The PDK used here is IHP SG13G2 with a modified .lib file: the timing, capacitance and power values were changed, while the .lef, .gds and wire RC files are unchanged. All results below are for the modified .lib, and differ from what the original PDK gives.

File: src/rtl/debug_reg_dumper_pkg.sv
// Shared definitions for the debug register dumper: FSM state encodings,
// default geometry and index-width helper.
package debug_reg_dumper_pkg;

  typedef enum logic [2:0] {
    DMP_IDLE    = 3'd0,
    DMP_ADDR    = 3'd1,
    DMP_LATCH   = 3'd2,
    DMP_SEND    = 3'd3,
    DMP_WAIT_TX = 3'd4,
    DMP_DONE    = 3'd5
  } dmp_state_e;

  localparam int NB_DATA_DEF    = 32;
  localparam int NB_BYTE_DEF    = 8;
  localparam int BYTES_PER_WORD = NB_DATA_DEF / NB_BYTE_DEF;

  // Counter width able to hold 0..n-1, never narrower than one bit.
  function automatic int idx_width(input int n);
    return (n > 1) ? $clog2(n) : 1;
  endfunction

endpackage

File: src/rtl/debug_reg_dumper_word_serializer.sv
// Word latch plus byte index: presents the latched register word one byte at
// a time, least-significant byte first.
module debug_reg_dumper_word_serializer
  import debug_reg_dumper_pkg::*;
#(
  parameter int NB_DATA = NB_DATA_DEF,
  parameter int NB_BYTE = NB_BYTE_DEF
) (
  input  logic               i_clock,
  input  logic               i_reset,
  input  logic [NB_DATA-1:0] word_i,
  input  logic               latch_i,
  input  logic               advance_i,
  output logic [NB_BYTE-1:0] byte_o,
  output logic               last_o
);

  localparam int BPW    = NB_DATA / NB_BYTE;
  localparam int NB_IDX = idx_width(BPW);
  localparam logic [NB_IDX-1:0] LAST_IDX = NB_IDX'(BPW - 1);

  logic [NB_DATA-1:0] word_q, word_d;
  logic [NB_IDX-1:0]  byte_q, byte_d;

  always_comb begin
    word_d = word_q;
    byte_d = byte_q;
    if (latch_i) begin
      word_d = word_i;
      byte_d = '0;
    end else if (advance_i) begin
      byte_d = byte_q + 1'b1;
    end
  end

  // NOTE: the word latch is a plain register, not a memory, and it is reset
  // because its contents are visible on o_tx_data straight out of reset.
  always_ff @(posedge i_clock) begin
    if (i_reset) begin
      word_q <= '0;
      byte_q <= '0;
    end else begin
      word_q <= word_d;
      byte_q <= byte_d;
    end
  end

  assign byte_o = word_q[int'(byte_q)*NB_BYTE +: NB_BYTE];
  assign last_o = (byte_q == LAST_IDX);

endmodule

File: src/rtl/debug_reg_dumper.sv
// Debug register dumper: walks registers 0..N_REGS-1 through the decode-stage
// debug read port and streams each word out as bytes over a TX handshake.
module debug_reg_dumper
  import debug_reg_dumper_pkg::*;
#(
  parameter int NB_DATA      = NB_DATA_DEF,
  parameter int NB_REG       = 5,
  parameter int N_REGS       = 32,
  parameter int NB_BYTE      = NB_BYTE_DEF,
  parameter int READ_LATENCY = 1
) (
  input  logic               i_clock,
  input  logic               i_reset,
  input  logic               i_start,
  input  logic [NB_DATA-1:0] i_reg_data,
  input  logic               i_tx_done,
  output logic [NB_REG-1:0]  o_br_addr,
  output logic               o_br_enable,
  output logic [NB_BYTE-1:0] o_tx_data,
  output logic               o_tx_start,
  output logic               o_busy,
  output logic               o_done
);

  localparam int NB_WAIT = idx_width(READ_LATENCY + 1);
  localparam logic [NB_WAIT-1:0] WAIT_MAX = NB_WAIT'(READ_LATENCY);
  localparam logic [NB_REG-1:0]  LAST_REG = NB_REG'(N_REGS - 1);

  dmp_state_e         state_q, state_d;
  logic [NB_REG-1:0]  reg_q, reg_d;
  logic [NB_WAIT-1:0] wait_q, wait_d;

  logic              last_byte;
  logic              ser_latch;
  logic              ser_advance;
  logic              busy_d;
  logic              tx_start_d;
  logic              done_d;
  logic [NB_REG-1:0] br_addr_d;

  // NOTE: sequential state uses non-blocking assignments so every register
  // samples pre-edge values, regardless of process ordering.
  always_ff @(posedge i_clock) begin
    if (i_reset) begin
      state_q <= DMP_IDLE;
      reg_q   <= '0;
      wait_q  <= '0;
    end else begin
      state_q <= state_d;
      reg_q   <= reg_d;
      wait_q  <= wait_d;
    end
  end

  // NOTE: every variable gets a default before the case, so no path can
  // leave one unassigned and infer a latch.
  always_comb begin
    state_d = state_q;
    reg_d   = reg_q;
    wait_d  = wait_q;
    case (state_q)
      DMP_IDLE: begin
        if (i_start) begin
          state_d = DMP_ADDR;
          reg_d   = '0;
          wait_d  = '0;
        end
      end
      // Address is held READ_LATENCY extra cycles so the bank data has settled.
      DMP_ADDR: begin
        if (wait_q == WAIT_MAX) state_d = DMP_LATCH;
        else                    wait_d  = wait_q + 1'b1;
      end
      DMP_LATCH: state_d = DMP_SEND;
      DMP_SEND:  state_d = DMP_WAIT_TX;
      DMP_WAIT_TX: begin
        if (i_tx_done) begin
          if (!last_byte) begin
            state_d = DMP_SEND;
          end else if (reg_q == LAST_REG) begin
            state_d = DMP_DONE;
          end else begin
            state_d = DMP_ADDR;
            reg_d   = reg_q + 1'b1;
            wait_d  = '0;
          end
        end
      end
      DMP_DONE: state_d = DMP_IDLE;
      default:  state_d = DMP_IDLE;
    endcase
  end

  // Outputs are decoded from the next state and registered, so they line up
  // with state_q without any combinational path to the ports.
  always_comb begin
    busy_d     = (state_d != DMP_IDLE);
    br_addr_d  = busy_d ? reg_d : '0;
    tx_start_d = (state_d == DMP_SEND);
    done_d     = (state_d == DMP_DONE);
  end

  always_ff @(posedge i_clock) begin
    if (i_reset) begin
      o_br_addr   <= '0;
      o_br_enable <= 1'b0;
      o_busy      <= 1'b0;
      o_tx_start  <= 1'b0;
      o_done      <= 1'b0;
    end else begin
      o_br_addr   <= br_addr_d;
      o_br_enable <= busy_d;
      o_busy      <= busy_d;
      o_tx_start  <= tx_start_d;
      o_done      <= done_d;
    end
  end

  assign ser_latch   = (state_q == DMP_LATCH);
  assign ser_advance = (state_q == DMP_WAIT_TX) && i_tx_done && !last_byte;

  debug_reg_dumper_word_serializer #(
    .NB_DATA (NB_DATA),
    .NB_BYTE (NB_BYTE)
  ) u_serializer (
    .i_clock   (i_clock),
    .i_reset   (i_reset),
    .word_i    (i_reg_data),
    .latch_i   (ser_latch),
    .advance_i (ser_advance),
    .byte_o    (o_tx_data),
    .last_o    (last_byte)
  );

endmodule

File: config.mk
export PLATFORM = ihp-sg13g2
export DESIGN_NAME = debug_reg_dumper
export DESIGN_NICKNAME = d
export VERILOG_FILES = /design/src/rtl/debug_reg_dumper_pkg.sv /design/src/rtl/debug_reg_dumper_word_serializer.sv /design/src/rtl/debug_reg_dumper.sv
export SDC_FILE = /design/constraint.sdc
export NUM_CORES = 1
export LEC_CHECK = 0
export ABC_AREA = 1
export BUFFER_PORTS_ARGS = -buffer_cell sg13g2_buf_2
export CAP_MARGIN = 20
export CORE_UTILIZATION = 35
export CTS_BUF_LIST = sg13g2_buf_16
export DETAILED_ROUTE_END_ITERATION = 6
export LIB_FILES = /design/modified/sg13g2_stdcell_typ_1p20V_25C.lib
export REMOVE_ABC_BUFFERS = 1
export SETUP_SLACK_MARGIN = 0.3
export SLEW_MARGIN = 20
export SYNTH_ARGS = -nofsm -noshare
export SYNTH_HDL_FRONTEND = slang
export SYNTH_HIERARCHICAL = 1
export SYNTH_SLANG_ARGS = --single-unit
File: constraint.sdc
create_clock -name i_clock -period 1.6 [get_ports i_clock]
set_input_delay 0 -clock i_clock [delete_from_list [all_inputs] [get_ports i_clock]]
set_output_delay 0 -clock i_clock [all_outputs]
set_load 0.05 [all_outputs]
File: ihp-sg13g2_excerpts/config.mk
# From ihp-sg13g2/config.mk (excerpt)
# A value set with ?= is a default, which the design's own settings replace.
export DONT_USE_CELLS += \
sg13g2_lgcp_1 \
sg13g2_sighold \
sg13g2_slgcp_1 \
sg13g2_dfrbp_2
export IO_PLACER_V ?= Metal2
export IO_PLACER_H ?= Metal3
export CORE_MARGIN ?= 17.5
export PLACE_DENSITY ?= 0.65
export MIN_ROUTING_LAYER    ?= Metal2
export MAX_ROUTING_LAYER    ?= Metal5
File: ihp-sg13g2_excerpts/tech.lef
# From ihp-sg13g2/lef/sg13g2_tech.lef (excerpt)
LAYER Metal1
  TYPE ROUTING ;
  DIRECTION HORIZONTAL ;
  PITCH 0.42 ;
  WIDTH 0.16 ;
END Metal1
LAYER Metal2
  TYPE ROUTING ;
  DIRECTION VERTICAL ;
  PITCH 0.48 ;
  WIDTH 0.20 ;
END Metal2
LAYER Metal3
  TYPE ROUTING ;
  DIRECTION HORIZONTAL ;
  PITCH 0.42 ;
  WIDTH 0.20 ;
END Metal3
LAYER Metal4
  TYPE ROUTING ;
  DIRECTION VERTICAL ;
  PITCH 0.48 ;
  WIDTH 0.20 ;
END Metal4
LAYER Metal5
  TYPE ROUTING ;
  DIRECTION HORIZONTAL ;
  PITCH 0.42 ;
  WIDTH 0.20 ;
END Metal5
# From ihp-sg13g2/lef/sg13g2_stdcell.lef (excerpt)
SITE CoreSite
  CLASS CORE ;
  SIZE 0.48 BY 3.78 ;
END CoreSite
File: ihp-sg13g2_excerpts/setRC.tcl
# From ihp-sg13g2/setRC.tcl (excerpt)
# Resistance in kohm and capacitance in pF, per um of wire. Final timing uses extracted values instead.
set_layer_rc -layer Metal2 -resistance 2.53519E-03 -capacitance 1.69121E-04
set_layer_rc -layer Metal3 -resistance 1.54329E-03 -capacitance 1.82832E-04
set_layer_rc -layer Metal4 -resistance 6.31424E-04 -capacitance 1.66454E-04
set_layer_rc -layer Metal5 -resistance 6.84051E-04 -capacitance 8.57431E-05
set_wire_rc -signal -resistance 2.07259E-03 -capacitance 1.73072E-04
set_wire_rc -clock -resistance 2.48603E-03 -capacitance 1.44812E-04
File: ihp-sg13g2_excerpts/modified/cells.lib
/* modified .lib: these are not the original PDK's values */
/* Excerpt of the modified library that the flow read. It holds, for a selection of cell families,
   the type with the most instances after synthesis of the first run. It also covers part of the
   worst setup path after synthesis of the first run. Some of that path's arcs have their delay
   table, with only the index points near the path's slews and loads. Where several tables fit an
   arc's edges, the slowest sets its delay; tables that set no delay on this path are left out. The
   other tables are samples, cut to their first index points. Other cells, attributes and tables are
   omitted. */
/* /design/modified/sg13g2_stdcell_typ_1p20V_25C.lib (modified) */
library (sg13g2_stdcell_typ_1p20V_25C) {
  delay_model : table_lookup;
  capacitive_load_unit (1,pf);
  leakage_power_unit : "1pW";
  time_unit : "1ns";
  voltage_unit : "1V";
  input_threshold_pct_fall : 50;
  input_threshold_pct_rise : 50;
  nom_voltage : 1.2;
  output_threshold_pct_fall : 50;
  output_threshold_pct_rise : 50;
  slew_lower_threshold_pct_fall : 20;
  slew_lower_threshold_pct_rise : 20;
  slew_upper_threshold_pct_fall : 80;
  slew_upper_threshold_pct_rise : 80;
  power_lut_template (POWER_7x7ds1) {
    variable_1 : input_transition_time;
    variable_2 : total_output_net_capacitance;
  }
  lu_table_template (TIMING_DELAY_7x7ds1) {
    variable_1 : input_net_transition;
    variable_2 : total_output_net_capacitance;
  }
  power_lut_template (passive_POWER_7x1ds1) {
    variable_1 : input_transition_time;
  }
  cell (sg13g2_a21o_1) {
    area : 12.7008;
    pin (X) {
      direction : "output";
      function : "((A1*A2)+B1)";
      timing () {
        related_pin : "A1";
        timing_sense : positive_unate;
        timing_type : combinational;
        when : "!B1";
        cell_rise (TIMING_DELAY_7x7ds1) {
          index_1 ("0.0966, 0.174");
          index_2 ("0.001, 0.0234, 0.039");
          values ( \
            "0.100313, 0.161215, 0.199048", \
            "0.122178, 0.184045, 0.221908" \
          );
        }
      }
    }
    pin (A1) {
      direction : "input";
      capacitance : 0.00250017;
    }
    pin (A2) {
      direction : "input";
      capacitance : 0.00258275;
    }
    pin (B1) {
      direction : "input";
      capacitance : 0.0024211;
    }
  }
  cell (sg13g2_a21oi_1) {
    area : 9.072;
    cell_leakage_power : 226.664;
    pin (Y) {
      direction : "output";
      function : "!((A1*A2)+B1)";
      timing () {
        related_pin : "A2";
        timing_sense : negative_unate;
        timing_type : combinational;
        cell_fall (TIMING_DELAY_7x7ds1) {
          index_1 ("0.0186, 0.0966");
          index_2 ("0.001, 0.0234");
          values ( \
            "0.0376047, 0.118889", \
            "0.0623717, 0.151001" \
          );
        }
      }
      internal_power () {
        related_pin : "B1";
        rise_power (POWER_7x7ds1) {
          index_1 ("0.0186, 0.0966");
          index_2 ("0.001, 0.0234, 0.039");
          values ( \
            "0.00160949, 0.00193062, 0.00190099", \
            "0.00156683, 0.00175201, 0.00178648" \
          );
        }
      }
    }
    pin (A1) {
      direction : "input";
      capacitance : 0.00277281;
    }
    pin (A2) {
      direction : "input";
      capacitance : 0.00280553;
    }
    pin (B1) {
      direction : "input";
      capacitance : 0.00264803;
    }
  }
  cell (sg13g2_and3_1) {
    area : 12.7008;
    cell_leakage_power : 173.061;
    pin (X) {
      direction : "output";
      function : "(A*B*C)";
      timing () {
        related_pin : "A";
        timing_sense : positive_unate;
        timing_type : combinational;
        cell_rise (TIMING_DELAY_7x7ds1) {
          index_1 ("0.0186, 0.0966");
          index_2 ("0.001, 0.0234");
          values ( \
            "0.0764153, 0.140682", \
            "0.103445, 0.168145" \
          );
        }
      }
    }
    pin (A) {
      direction : "input";
      capacitance : 0.00248501;
    }
    pin (B) {
      direction : "input";
      capacitance : 0.00246412;
    }
    pin (C) {
      direction : "input";
      capacitance : 0.00247203;
    }
  }
  cell (sg13g2_buf_2) {
    area : 9.072;
    cell_leakage_power : 219.669;
    pin (X) {
      direction : "output";
      function : "A";
      timing () {
        related_pin : "A";
        timing_sense : positive_unate;
        timing_type : combinational;
        cell_rise (TIMING_DELAY_7x7ds1) {
          index_1 ("0.0186, 0.0966, 0.174");
          index_2 ("0.001, 0.0468, 0.078");
          values ( \
            "0.0560683, 0.126202, 0.169967", \
            "0.0935084, 0.164723, 0.20844", \
            "0.117733, 0.190429, 0.234213" \
          );
        }
      }
    }
    pin (A) {
      direction : "input";
      capacitance : 0.00225256;
    }
  }
  cell (sg13g2_dfrbpq_1) {
    area : 48.9888;
    cell_leakage_power : 1092.5;
    pin (Q) {
      direction : "output";
      function : "IQ";
      timing () {
        related_pin : "CLK";
        timing_sense : non_unate;
        timing_type : rising_edge;
        cell_rise (TIMING_DELAY_7x7ds1) {
          index_1 ("0.0186, 0.0966, 0.174");
          index_2 ("0.001, 0.0234, 0.039, 0.0648");
          values ( \
            "0.107855, 0.152874, 0.182762, 0.232352", \
            "0.133779, 0.179194, 0.209162, 0.258506", \
            "0.151491, 0.196822, 0.226783, 0.276119" \
          );
        }
      }
    }
    pin (CLK) {
      direction : "input";
      capacitance : 0.00240962;
      internal_power () {
        rise_power (passive_POWER_7x1ds1) {
          index_1 ("0.0186, 0.0966, 0.174");
          values ( \
            "0.00596527, 0.00575667, 0.00577093" \
          );
        }
      }
    }
    pin (D) {
      direction : "input";
      capacitance : 0.00123507;
    }
    pin (RESET_B) {
      direction : "input";
      capacitance : 0.00442539;
    }
    ff (IQ,IQN) {
      clear : "RESET_B'";
      clocked_on : "CLK";
      next_state : "D";
    }
  }
  cell (sg13g2_inv_1) {
    area : 5.4432;
    cell_leakage_power : 115.926;
    pin (Y) {
      direction : "output";
      function : "!(A)";
      timing () {
        related_pin : "A";
        timing_sense : negative_unate;
        timing_type : combinational;
        cell_rise (TIMING_DELAY_7x7ds1) {
          index_1 ("0.0966, 0.174");
          index_2 ("0.001, 0.0234");
          values ( \
            "0.0278834, 0.0891653", \
            "0.0346215, 0.112721" \
          );
        }
      }
    }
    pin (A) {
      direction : "input";
      capacitance : 0.00246601;
    }
  }
  cell (sg13g2_nand2_1) {
    area : 7.2576;
    cell_leakage_power : 98.3072;
    pin (Y) {
      direction : "output";
      function : "!(A*B)";
    }
    pin (A) {
      direction : "input";
      capacitance : 0.00363627;
    }
    pin (B) {
      direction : "input";
      capacitance : 0.00375243;
    }
  }
  cell (sg13g2_nand2_2) {
    area : 10.8864;
    pin (Y) {
      direction : "output";
      function : "!(A*B)";
      timing () {
        related_pin : "A";
        timing_sense : negative_unate;
        timing_type : combinational;
        cell_fall (TIMING_DELAY_7x7ds1) {
          index_1 ("0.0966, 0.174");
          index_2 ("0.001, 0.0468");
          values ( \
            "0.0501241, 0.174982", \
            "0.0622732, 0.212018" \
          );
        }
      }
    }
    pin (A) {
      direction : "input";
      capacitance : 0.00704544;
    }
    pin (B) {
      direction : "input";
      capacitance : 0.00719854;
    }
  }
  cell (sg13g2_nor2_1) {
    area : 7.2576;
    cell_leakage_power : 182.432;
    pin (Y) {
      direction : "output";
      function : "!(A+B)";
    }
    pin (A) {
      direction : "input";
      capacitance : 0.00297987;
    }
    pin (B) {
      direction : "input";
      capacitance : 0.00286068;
    }
  }
  cell (sg13g2_nor3_1) {
    area : 9.072;
    pin (Y) {
      direction : "output";
      function : "!(A+B+C)";
      timing () {
        related_pin : "A";
        timing_sense : negative_unate;
        timing_type : combinational;
        cell_rise (TIMING_DELAY_7x7ds1) {
          index_1 ("0.0186, 0.0966");
          index_2 ("0.001, 0.0234");
          values ( \
            "0.0790696, 0.28387", \
            "0.10541, 0.312074" \
          );
        }
      }
    }
    pin (A) {
      direction : "input";
      capacitance : 0.00295076;
    }
    pin (B) {
      direction : "input";
      capacitance : 0.00296181;
    }
    pin (C) {
      direction : "input";
      capacitance : 0.00284078;
    }
  }
  cell (sg13g2_o21ai_1) {
    area : 9.072;
    cell_leakage_power : 159.566;
    pin (Y) {
      direction : "output";
      function : "!((A1+A2)*B1)";
      timing () {
        related_pin : "B1";
        timing_sense : negative_unate;
        timing_type : combinational;
        when : "(!A1 * A2)";
        cell_rise (TIMING_DELAY_7x7ds1) {
          index_1 ("0.0186, 0.0966");
          index_2 ("0.001, 0.0234");
          values ( \
            "0.0183479, 0.0727041", \
            "0.0349944, 0.103079" \
          );
        }
      }
      internal_power () {
        related_pin : "B1";
        rise_power (POWER_7x7ds1) {
          index_1 ("0.0186, 0.0966, 0.174");
          index_2 ("0.001, 0.0234, 0.039");
          values ( \
            "0.0012946, 0.00168719, 0.00168136", \
            "0.00117737, 0.00150676, 0.00153655", \
            "0.00129071, 0.00139619, 0.00150042" \
          );
        }
      }
    }
    pin (A1) {
      direction : "input";
      capacitance : 0.00306811;
    }
    pin (A2) {
      direction : "input";
      capacitance : 0.00303995;
    }
    pin (B1) {
      direction : "input";
      capacitance : 0.00292076;
    }
  }
  cell (sg13g2_or2_2) {
    area : 10.8864;
    cell_leakage_power : 184.931;
    pin (X) {
      direction : "output";
      function : "(A+B)";
      timing () {
        related_pin : "A";
        timing_sense : positive_unate;
        timing_type : combinational;
        cell_rise (TIMING_DELAY_7x7ds1) {
          index_1 ("0.0186, 0.0966");
          index_2 ("0.001, 0.0468, 0.078");
          values ( \
            "0.0486015, 0.100877, 0.132744", \
            "0.0789291, 0.131765, 0.16362" \
          );
        }
      }
    }
    pin (A) {
      direction : "input";
      capacitance : 0.00260346;
    }
    pin (B) {
      direction : "input";
      capacitance : 0.00242065;
    }
  }
  cell (sg13g2_tiehi) {
    area : 7.2576;
    cell_leakage_power : 114.39;
    pin (L_HI) {
      direction : "output";
      function : "1";
    }
  }
  cell (sg13g2_xnor2_1) {
    area : 14.5152;
    cell_leakage_power : 397.325;
    pin (Y) {
      direction : "output";
      function : "!(A^B)";
      timing () {
        related_pin : "A";
        timing_sense : non_unate;
        timing_type : combinational;
        cell_rise (TIMING_DELAY_7x7ds1) {
          index_1 ("0.0186, 0.0966, 0.174");
          index_2 ("0.001, 0.0234, 0.039");
          values ( \
            "0.0467806, 0.160317, 0.237658", \
            "0.0704665, 0.187981, 0.265636", \
            "0.0851806, 0.211876, 0.290201" \
          );
        }
      }
    }
    pin (A) {
      direction : "input";
      capacitance : 0.0047223;
    }
    pin (B) {
      direction : "input";
      capacitance : 0.00427418;
    }
  }
}
The following results are with the modified .lib, not the original.
Cells and area after synthesis of the first run, for the excerpt's cell types --
Cells by type:
- o21ai_1 | number 62, area of all instances 562.5 um^2
- inv_1 | number 52, area of all instances 283.0 um^2
- dfrbpq_1 | number 51, area of all instances 2498.4 um^2
- a21oi_1 | number 44, area of all instances 399.2 um^2
- nor2_1 | number 26, area of all instances 188.7 um^2
- nand2_1 | number 15, area of all instances 108.9 um^2
- buf_2 | number 7, area of all instances 63.5 um^2
- nand2_2 | number 3, area of all instances 32.7 um^2
- nor3_1 | number 2, area of all instances 18.1 um^2
- tiehi | number 2, area of all instances 14.5 um^2
- xnor2_1 | number 1, area of all instances 14.5 um^2
- a21o_1 | number 1, area of all instances 12.7 um^2
- and3_1 | number 1, area of all instances 12.7 um^2
- or2_2 | number 1, area of all instances 10.9 um^2
- other types (11) | number 37, area of all instances 410.1 um^2
- all cells | number 305, area of all instances 4630.3 um^2

Slew, load and delay along the worst setup path after synthesis of the first run --
Ideal clock, no wire load.
Launch: kind register to register, clock arrival at the launching flip-flop 0.0000 ns
Arcs:
- dfrbpq_1 | arc CLK -> Q, edge in and out rise -> rise, slew at the input 0.0000 ns, output load 0.0368 pF, cell delay 0.1722 ns
- nand2_2 | arc A -> Y, edge in and out rise -> fall, slew at the input 0.1081 ns, output load 0.0248 pF, cell delay 0.1186 ns
- inv_1 | arc A -> Y, edge in and out fall -> rise, slew at the input 0.0987 ns, output load 0.0164 pF, cell delay 0.0706 ns
- inv_1 | arc A -> Y, edge in and out rise -> fall, slew at the input 0.0599 ns, output load 0.0030 pF, cell delay 0.0254 ns
- nor3_1 | arc A -> Y, edge in and out fall -> rise, slew at the input 0.0167 ns, output load 0.0089 pF, cell delay 0.1508 ns
- a21o_1 | arc A1 -> X, edge in and out rise -> rise, slew at the input 0.1580 ns, output load 0.0028 pF, cell delay 0.1227 ns
- a21oi_1 | arc A2 -> Y, edge in and out rise -> fall, slew at the input 0.0270 ns, output load 0.0041 pF, cell delay 0.0516 ns
- o21ai_1 | arc B1 -> Y, edge in and out fall -> rise, slew at the input 0.0395 ns, output load 0.0025 pF, cell delay 0.0267 ns
- inv_1 | arc A -> Y, edge in and out rise -> fall, slew at the input 0.0449 ns, output load 0.0012 pF, cell delay 0.0191 ns
At the end point: arrival time 0.7577 ns, data required time 1.5209 ns, setup slack 0.7632 ns

The following results are with the modified .lib, not the original.
==> qor.txt, run 1 <==
Int Power - 1.51 mW
Most Frequent Cell on Critical Path - buf_1
CTS tree - built
TAP cells - 0
type of the worst setup path - flip-flop to flip-flop
worst skew pair latency - 160 ps
final cell count without fillers - 458
cts bufs inserted - 9
global-route wire length before repair - 13700 µm
most common cell in the netlist - o21ai_1
Initial Util - 0.356
synth warn - 4
switching portion of total power - 0.236
max-fanout violation count - 0
Critical Path Sink Type - flip-flop
wire per inst - 18.6 µm
Mapped Area - 0.00463 mm²
CTS Sinks - 51
die width - 150 µm
Metal3 wire len - 3900 µm
# rows - 30
sequential area share after synthesis - 0.540
FF-to-FF path depth - 6
Synth Instances - 305
Layout Skew - 2.17 ps
largest area contributor in the netlist - dfrbpq_1
worst path bufs/invs - 3
Sequential Power Share - 0.496
WL Metal4 - 81 µm
unique cell type count in the Yosys netlist - 25
peak supply drop - 7590 µV
status - finished, final reports clean
Core Footprint - 0.0130 mm²
Area contributors post-synth - dfrbpq_1 (54%), o21ai_1 (12%), a21oi_1 (8.6%), inv_1 (6.1%), nor2_1 (4.1%)
die height - 150 µm
P&R area growth vs syn - 37.4%
unrepaired setup endpoints after global routing - no
Placed Instances - 414
ANT cells - 0
Fin Setup TNS - 0 ps
CTS hold repair buffers - 30
DR iter-0 viols - 67
pwr dens - 311 mW/mm²
Final GP Congestion - 0.489
crit path launch type - flip-flop
hpwl dp - 6510 µm
Static Leak - 858 nW
power share of the clock group - 0.407
Max-Cap Viols - 0
wl on Metal2 - 4540 µm
gr usage total - 0.0543
Total Wirelength - 8520 µm
max incr delay on CP - 180 ps
final hold vios - 0
Post-DP Area - 0.00544 mm²
Gate power share - 0.097
Avg Vias per Cell - 4.86
Commonest cells post-synth - o21ai_1 (62), inv_1 (52), dfrbpq_1 (51)
number of port buffers - 52
initial antenna violation count - 0
share of layout cells above drive strength 1 - 0.153
register area - 0.00250 mm²
worst-margin pin slew - 225 ps
Root Driver - buf_16
# Post-CTS Setup Buffers - 0
HP Class - input pin to flip-flop
Reg clk slew, reported paths - 20 ps
crit path time final - 976 ps
# setup viols final - 0
Nets - 491
Worst Path Max Fanout - 8
Fill cells - 776
H-tree levels - 3
drt drc - 0
Max Clk Rate - 1020 MHz
final non-filler cell area - 0.00636 mm²
hold path cells - 2
Via Count - 2227
# IOs - 53
Rel. slew slack - 0.910
CTS resizes - 0
largest net degree at the start of global routing - 9
Post-DRT Antenna Nets - 0
footprint of the multi-input gates - 0.00164 mm²
CP Depth - 6
switching power - 0.468 mW
final slew viol count - 0
Critical-path top delay cell - buf_1
register bit count reported by yosys - 51
Synth top area share - 0.540
cell family with most CP delay - buffers and inverters
die area - 0.0225 mm²
CP required - 1670 ps
GRT overflow - 0
DR pass1 iterations - 4
vias in the first global route - 2377
Top FF cell, synth - dfrbpq_1
CTS max path bufs - 2
final period utilization - 0.610
Worst Path Arrival - 1050 ps
Critical Path, Cell by Cell - nor3_1 > buf_1 > buf_1 > buf_1 > o21ai_1 > a21oi_1
syn avg cell area - 15.2 µm²
-- routing by layer --
layer / share of wire / track usage / up-vias
Metal4: 0.0095 / 0 / 0
Metal3: 0.46 / 0.0934 / 25
Metal2: 0.53 / 0.127 / 928
Metal1: - / - / 1274
Metal5: 0 / 0 / -
-- cell usage in the layout, fill, tap and decap left out, drive strengths merged --
| cell | netlist | routed |
|---|---|---|
| xnor2 | 1 | 1 |
| inv | 54 | 59 |
| and3 | 1 | 1 |
| tiehi | 2 | 51 |
| a21oi | 44 | 44 |
| nand2b | 2 | 2 |
| a21o | 1 | 1 |
| dlygate4sd3 | 0 | 30 |
| nand2 | 18 | 18 |
| nor2b | 20 | 20 |
| nand3 | 3 | 3 |
| dfrbpq | 51 | 51 |
| nor2 | 28 | 28 |
| or2 | 2 | 2 |
| buf | 12 | 81 |
| o21ai | 62 | 62 |
| and2 | 1 | 1 |
| nor3 | 3 | 3 |
-- cell type report --
type | instances | area share
Inverter | 54 | 0.0485
Clock buffer | 9 | 0.0642
Sequential cell | 51 | 0.393
Timing Repair Buffer | 102 | 0.174
Multi-Input combinational cell | 186 | 0.258
Tie cell | 51 | 0.0582
Clock inverter | 5 | 0.00428
-- kinds of logic after synthesis --
group,Yosys count,synth area share
simple gates,78,0.141
xor+xnor,1,0.00313
compound gates,107,0.210
other cells,2,0.00313
buf+inv,66,0.102
flops,51,0.540
-- flip-flops by register name, summed over array words and instances (netlist names) --
| signal | flops |
|---|---|
| o_done | 1 |
| o_tx_start | 1 |
| reg_q | 5 |
| wait_q | 1 |
| u_serializer/byte_q | 2 |
| state_q | 3 |
| u_serializer/word_q | 32 |
| o_busy | 1 |
| o_br_addr | 5 |
-- through the flow --
step                hold slack [ps]  power [mW]   util  setup slack (ps)
finish                         11.7        1.98  0.489               624
global route                   13.3        2.09  0.489               483
CTS                            2.28        2.01  0.489               615
detailed placement              139        1.15  0.418               631
global placement                135        1.15  0.418               662
floorplan                      38.6        1.09      -              -842
-- power groups by stage --
stage               Clock, mW  Combinational (mW)  Sequential [mW]
floorplan                   0              0.0973            0.997
finish                  0.806               0.193            0.981
CTS                     0.834               0.192            0.982
global placement            0               0.163            0.987
detailed placement          0               0.164            0.988
global route            0.887               0.218            0.984
-- worst paths after layout --
kind	slack (ps)	end	startpoint
setup reg to reg	620	u_serializer/word_q[0]	state_q[2]
setup / recovery	620	u_serializer/word_q[0]	state_q[2]
hold / removal	10	state_q[0]	i_reset
hold reg to reg	220	u_serializer/word_q[21]	u_serializer/word_q[21]
-- worst register-to-register path, stage delays in order (launching register included) --
cell and delay (ps):
dfrbpq_1 140, nor3_1 150, buf_1 170, buf_1 180
buf_1 140, o21ai_1 60, a21oi_1 50
Note: power is estimated with default switching activity, not from simulation.
==> run 2, diff against run 1 <==
--- a/config.mk
+++ b/config.mk
@@ -5,7 +5,7 @@
 export SDC_FILE = /design/constraint.sdc
 export NUM_CORES = 1
 export LEC_CHECK = 0
-export ABC_AREA = 1
+export ABC_AREA = 0
 export BUFFER_PORTS_ARGS = -buffer_cell sg13g2_buf_2
 export CAP_MARGIN = 20
 export CORE_UTILIZATION = 35
==> constraint.sdc (replaced) <==
create_clock -name i_clock -period 0.97 [get_ports i_clock]
set_input_delay 0 -clock i_clock [delete_from_list [all_inputs] [get_ports i_clock]]
set_output_delay 0 -clock i_clock [all_outputs]
set_load 0.05 [all_outputs]
The following results are with the modified .lib, not the original.
==> run 2 against run 1 <==
Combinational power increased by 67%. Clock power increased by 67%. Via count increased by 1.9%. Register-to-register slack got worse by 500 ps. Die area increased by 1.2%. First-iteration DRC count increased by 49%. Synthesized cell count decreased by 18%. Fmax increased by 15%. Highest routed layer unchanged. Clock-buffer cell count unchanged. Critical path type unchanged. Sequential share of layout area decreased by 5.6 points. Largest cell class unchanged.
==> qor.txt, run 2 <==
max reg flops - 32
final hold vios - 0
Root Driver - buf_16
worst reg2reg startpoint - reg_q[1]
Worst Path Max Fanout - 3
wire per inst - 22.2 µm
final period utilization - 0.874
max-fanout violation count - 0
Hold Startpoint - i_reg_data[17]
Post-DP Area - 0.00544 mm²
Max Clk Rate - 1180 MHz
Nets - 465
most common cell in the netlist - dfrbpq_1
Max-Cap Viols - 0
ANT cells - 0
gr usage total - 0.0567
P&R area growth vs syn - 58.4%
vias in the first global route - 2358
Post-DRT Antenna Nets - 0
final cell count without fillers - 432
H-tree levels - 3
Mapped Area - 0.00470 mm²
Critical-path top delay cell - nor4_2
Total Wirelength - 9590 µm
hpwl dp - 6360 µm
Worst Path Arrival - 930 ps
Hold Path Sink - u_serializer/word_q[17]
footprint of the multi-input gates - 0.00200 mm²
worst skew pair latency - 160 ps
CP startpoint - reg_q[1]
TAP cells - 0
crit path launch type - flip-flop
Initial Util - 0.360
peak supply drop - 5890 µV
die area - 0.0228 mm²
unrepaired setup endpoints after global routing - yes
cell family with most CP delay - simple AND/OR/NAND/NOR gates
GRT overflow - 0
initial antenna violation count - 0
global-route wire length before repair - 14500 µm
Fill cells - 670
largest net degree at the start of global routing - 9
Top FF cell, synth - dfrbpq_1
# setup viols final - 0
crit path time final - 847 ps
reg2reg setup slack - 120 ps
# IOs - 53
CTS Sinks - 51
Avg Vias per Cell - 5.25
Synth Instances - 251
unique cell type count in the Yosys netlist - 34
pwr dens - 438 mW/mm²
Top reg by flops - u_serializer/word_q
Area contributors post-synth - dfrbpq_1 (53%), a21oi_1 (7.1%), nand2b_1 (6.9%), mux4_1 (6.5%), nand2_1 (5.2%)
cts bufs inserted - 9
CTS max path bufs - 2
commonest non-fill, non-tap cell in the layout - tiehi
share of layout cells above drive strength 1 - 0.319
largest area contributor in the netlist - dfrbpq_1
worst-margin pin slew - 190 ps
Synth top area share - 0.531
final slew viol count - 0
final non-filler cell area - 0.00744 mm²
synth warn - 4
register bit count reported by yosys - 51
syn avg cell area - 18.7 µm²
die height - 151 µm
Final GP Congestion - 0.477
Critical Path Sink Type - flip-flop
final core area utilization - 0.570
die width - 151 µm
most frequent cells in the layout - tiehi (51), buf_2 (48), dfrbpq_1 (46)
HP Class - input pin to flip-flop
Fin Setup TNS - 0 ps
hold path cells - 3
type of the worst setup path - flip-flop to flip-flop
Static Leak - 782 nW
Core Footprint - 0.0131 mm²
sequential area share after synthesis - 0.531
DR pass1 iterations - 4
drt drc - 0
RR Endpoint - reg_q[3]
worst path bufs/invs - 0
Layout Skew - 4.43 ps
Rel. slew slack - 0.924
register area - 0.00251 mm²
Commonest cells post-synth - dfrbpq_1 (51), a21oi_1 (37), nand2b_1 (36)
Reg clk slew, reported paths - 20 ps
DR iter-0 viols - 100
CTS tree - built
FF-to-FF path depth - 4
CP required - 1050 ps
Placed Instances - 365
Critical Path, Cell by Cell - nand3_1 > nor4_2 > mux2_1 > and2_1
Via Count - 2270
# rows - 30
max incr delay on CP - 210 ps
number of port buffers - 52
status - finished, final reports clean
Largest regs - u_serializer/word_q: 32 flops, o_br_addr: 5 flops, reg_q: 5 flops
run 2: cell types whose count changed after synthesis, sizes merged, moves of 14 or more:
cell    change
o21ai      -59
inv        -46
nand2      +16
nor2       -19
nor2b      -14
nand2b     +34
run 2: kinds of logic (layout without fill, tap and decap cells):
group,after synthesis,count (layout),share of synthesized area
compound gates,46,46,0.0930
xor+xnor,2,2,0.00618
buf+inv,24,156,0.0760
flops,51,51,0.531
mux,10,10,0.0729
other cells,2,51,0.00309
simple gates,116,116,0.217
run 2: cell type report:
class                           instances  area share
Sequential cell                        51       0.337
Clock buffer                            9      0.0548
Multi-Input combinational cell        174       0.269
Tie cell                               51      0.0497
Clock inverter                          5     0.00366
Timing Repair Buffer                  134       0.279
Inverter                                8     0.00682
run 2: how the worst max path moves through the flow:
stage / endpoint / slack [ps] / depth (start not counted)
2_1_floorplan: u_serializer/word_q[27] / -170 / 5
3_3_place_gp: u_serializer/word_q[8] / 80 / 7
3_5_place_dp: u_serializer/word_q[8] / 50 / 7
4_1_cts: reg_q[3] / 150 / 4
5_1_grt: o_br_addr[1] / 60 / 5
6_report: reg_q[3] / 120 / 4
run 2: per-stage QoR:
stage | setup slack [ps] | power (mW) | hold slack [ps]
6_report | 123 | 3.26 | 7.46
4_1_cts | 146 | 3.27 | 0.206
3_5_place_dp | 52.5 | 1.80 | 161
5_1_grt | 58.1 | 3.41 | 0.903
3_3_place_gp | 82.1 | 1.80 | 156
2_1_floorplan | -167 | 1.71 | 38.6
run 2: routing by layer:
layer	vias up	wire length [µm]	track usage
Metal1	1207	-	-
Metal2	1016	5490	0.148
Metal3	47	3800	0.0854
Metal4	0	301	0
Metal5	-	0	0
run 2: worst register-to-register path: cells and delay by family, from the launching register on:
kind          cells  stage delay [ps]
flops             1              130
mux               1              210
simple gates      3              430
run 2: power breakdown:
group | switching [mW] | internal, mW
combinational | 0.185 | 0.137
sequential | 0.0159 | 1.57
clock | 0.571 | 0.781
total | 0.771 | 2.49
run 2: timing repair:
item                       4_1_cts  5_1_grt
hold buffers                    18        0
gates resized for setup         87       40
setup endpoints to repair       58       59
pin swaps                       46       12
hold endpoints to repair        19        0
setup buffers                   30        5
==> run 3, diff against run 2 <==
--- a/config.mk
+++ b/config.mk
@@ -5,7 +5,7 @@
 export SDC_FILE = /design/constraint.sdc
 export NUM_CORES = 1
 export LEC_CHECK = 0
-export ABC_AREA = 0
+export ABC_AREA = 1
 export BUFFER_PORTS_ARGS = -buffer_cell sg13g2_buf_2
 export CAP_MARGIN = 20
 export CORE_UTILIZATION = 35
The following results are with the modified .lib, not the original.
==> run 3 against run 2 <==
Core utilization is essentially flat. Clock power is essentially flat. Setup slack got worse by 46 ps. Die area fell by 1.2%. Final cell count is 16% higher. First-iteration DRC count rose by 31%. Power rose by 4.3%. Largest power group unchanged. Hold slack better by 6.9 ps.
==> qor.txt, run 3 (synthesized netlist as in run 1, its figures left out) <==
Root Driver - buf_16
Via Count - 2457
share of layout cells above drive strength 1 - 0.275
Critical-path top delay cell - dfrbpq_2
Hold Startpoint - i_reset
CP required - 1050 ps
hold path cells - 2
Rel. slew slack - 0.890
# IOs - 53
Top reg by flops - u_serializer/word_q
register area - 0.00251 mm²
hpwl dp - 6490 µm
unrepaired setup endpoints after global routing - yes
DR iter-0 viols - 131
Fill cells - 706
worst skew pair latency - 160 ps
CTS max path bufs - 2
power share of the clock group - 0.400
Critical Path, Cell by Cell - nor2_2 > nand3_1 > buf_2 > o21ai_1 > buf_1 > buf_1 > buf_1 > and2_1
wire per inst - 20.0 µm
max incr delay on CP - 130 ps
max reg flops - 32
P&R area growth vs syn - 60.1%
die area - 0.0225 mm²
Final GP Congestion - 0.490
Max Clk Rate - 1120 MHz
pwr dens - 458 mW/mm²
Avg Vias per Cell - 4.89
cts bufs inserted - 9
drt drc - 0
final period utilization - 0.921
footprint of the multi-input gates - 0.00178 mm²
worst-margin pin slew - 276 ps
Most Frequent Cell on Critical Path - buf_1
FF-to-FF path depth - 8
TAP cells - 0
most frequent cells in the layout - o21ai_1 (62), inv_1 (55), buf_2 (52)
# setup viols final - 0
Sequential Power Share - 0.477
CTS Sinks - 51
largest net degree at the start of global routing - 9
final slew viol count - 0
H-tree levels - 3
Max-Cap Viols - 0
worst reg2reg startpoint - state_q[0]
GRT overflow - 0
crit path time final - 894 ps
vias in the first global route - 2531
crit path launch type - flip-flop
Hold Slack - 14.3 ps
ANT cells - 0
reg2reg setup slack - 80 ps
number of port buffers - 52
final core area utilization - 0.570
Nets - 535
RR Endpoint - o_tx_start
switching power - 0.842 mW
Static Leak - 762 nW
die height - 150 µm
Initial Util - 0.356
Gate power share - 0.123
Critical Path Sink Type - flip-flop
final hold vios - 0
HP Class - input pin to flip-flop
Post-DRT Antenna Nets - 0
global-route wire length before repair - 15300 µm
die width - 150 µm
peak supply drop - 11700 µV
DR pass1 iterations - 6
max-fanout violation count - 0
switching portion of total power - 0.248
commonest non-fill, non-tap cell in the layout - o21ai_1
Int Power - 2.56 mW
Total Wirelength - 10100 µm
Worst Path Max Fanout - 4
Worst Path Arrival - 970 ps
Reg clk slew, reported paths - 20 ps
Layout Skew - 2.80 ps
status - finished, final reports clean
gr usage total - 0.0602
Largest regs - u_serializer/word_q: 32 flops, o_br_addr: 5 flops, reg_q: 5 flops
Hold Path Sink - state_q[0]
CTS tree - built
type of the worst setup path - flip-flop to flip-flop
Core Footprint - 0.0130 mm²
# rows - 30
initial antenna violation count - 0
run 3: cell count changes in the layout (fill, tap and decap cells not counted), moves of 6 or more:
cell | previous run | this run
nor2b_1 | 4 | 11
inv_1 | 11 | 55
a21oi_1 | 29 | 35
nand2_1 | 19 | 9
nand2b_1 | 35 | 2
dlygate4sd3_1 | 18 | 32
nor2b_2 | 2 | 9
buf_8 | 14 | 20
o21ai_1 | 3 | 62
mux4_1 | 8 | 0
nand2_2 | 15 | 9
buf_16 | 25 | 15
and2_1 | 8 | 1
nor2_1 | 4 | 22
run 3: cell type report:
class / count / share of cell area
Tie cell: 51 / 0.0499
Multi-Input combinational cell: 186 / 0.240
Sequential cell: 51 / 0.339
Timing Repair Buffer: 146 / 0.271
Inverter: 54 / 0.0421
Clock buffer: 9 / 0.0551
Clock inverter: 5 / 0.00367
run 3: layer usage:
layer	up-vias	wire (µm)	GRT usage
Metal1	1357	-	-
Metal2	1039	5560	0.155
Metal3	61	4080	0.0903
Metal4	0	420	0.00266
Metal5	-	0	0
run 3: worst max-delay path, delay by kind of cell, from the launching register on:
kind	cells	cell delay [ps]
buffers and inverters	4	320
and+or+nand+nor	3	260
AOI/OAI and AO/OA	1	110
DFF	1	130
run 3: repair_timing:
item,CTS,global route
setup buffers,28,12
resized for setup,78,27
hold endpoints to repair,32,0
hold buffers,32,0
setup endpoints to repair,59,59
pin swaps,19,30
run 3: worst max-delay path by stage:
| stage | startpoint | endpoint | slack, ps | cells after the start |
|---|---|---|---|---|
| 2_1_floorplan | state_q[1] | o_br_addr[0] | -1470 | 7 |
| 3_3_place_gp | reg_q[0] | o_done | 110 | 6 |
| 3_5_place_dp | state_q[1] | u_serializer/word_q[25] | 30 | 6 |
| 4_1_cts | state_q[0] | o_br_addr[0] | 130 | 6 |
| 5_1_grt | state_q[0] | o_br_addr[2] | 2 | 7 |
| 6_report | state_q[0] | o_tx_start | 80 | 8 |
run 3: power by group through the flow:
stage               logic (mW)  registers, mW  clock network (mW)
floorplan                0.160           1.64                   0
global placement         0.268           1.63                   0
detailed placement       0.271           1.63                   0
CTS                      0.384           1.62                1.39
global route             0.460           1.63                1.46
finish                   0.418           1.62                1.36
run 3: per-stage QoR:
stage | setup WS (ps) | std cells | power [mW] | cell area, µm² | setup TNS (ps)
detailed placement | 30.9 | 416 | 1.90 | 5460 | 0
finish | 76.3 | 502 | 3.40 | 7420 | 0
CTS | 135 | 490 | 3.39 | 7160 | 0
global route | 2.21 | 502 | 3.55 | 7420 | 0
floorplan | -1470 | 342 | 1.80 | 4820 | -59850
global placement | 114 | 416 | 1.90 | 5460 | 0
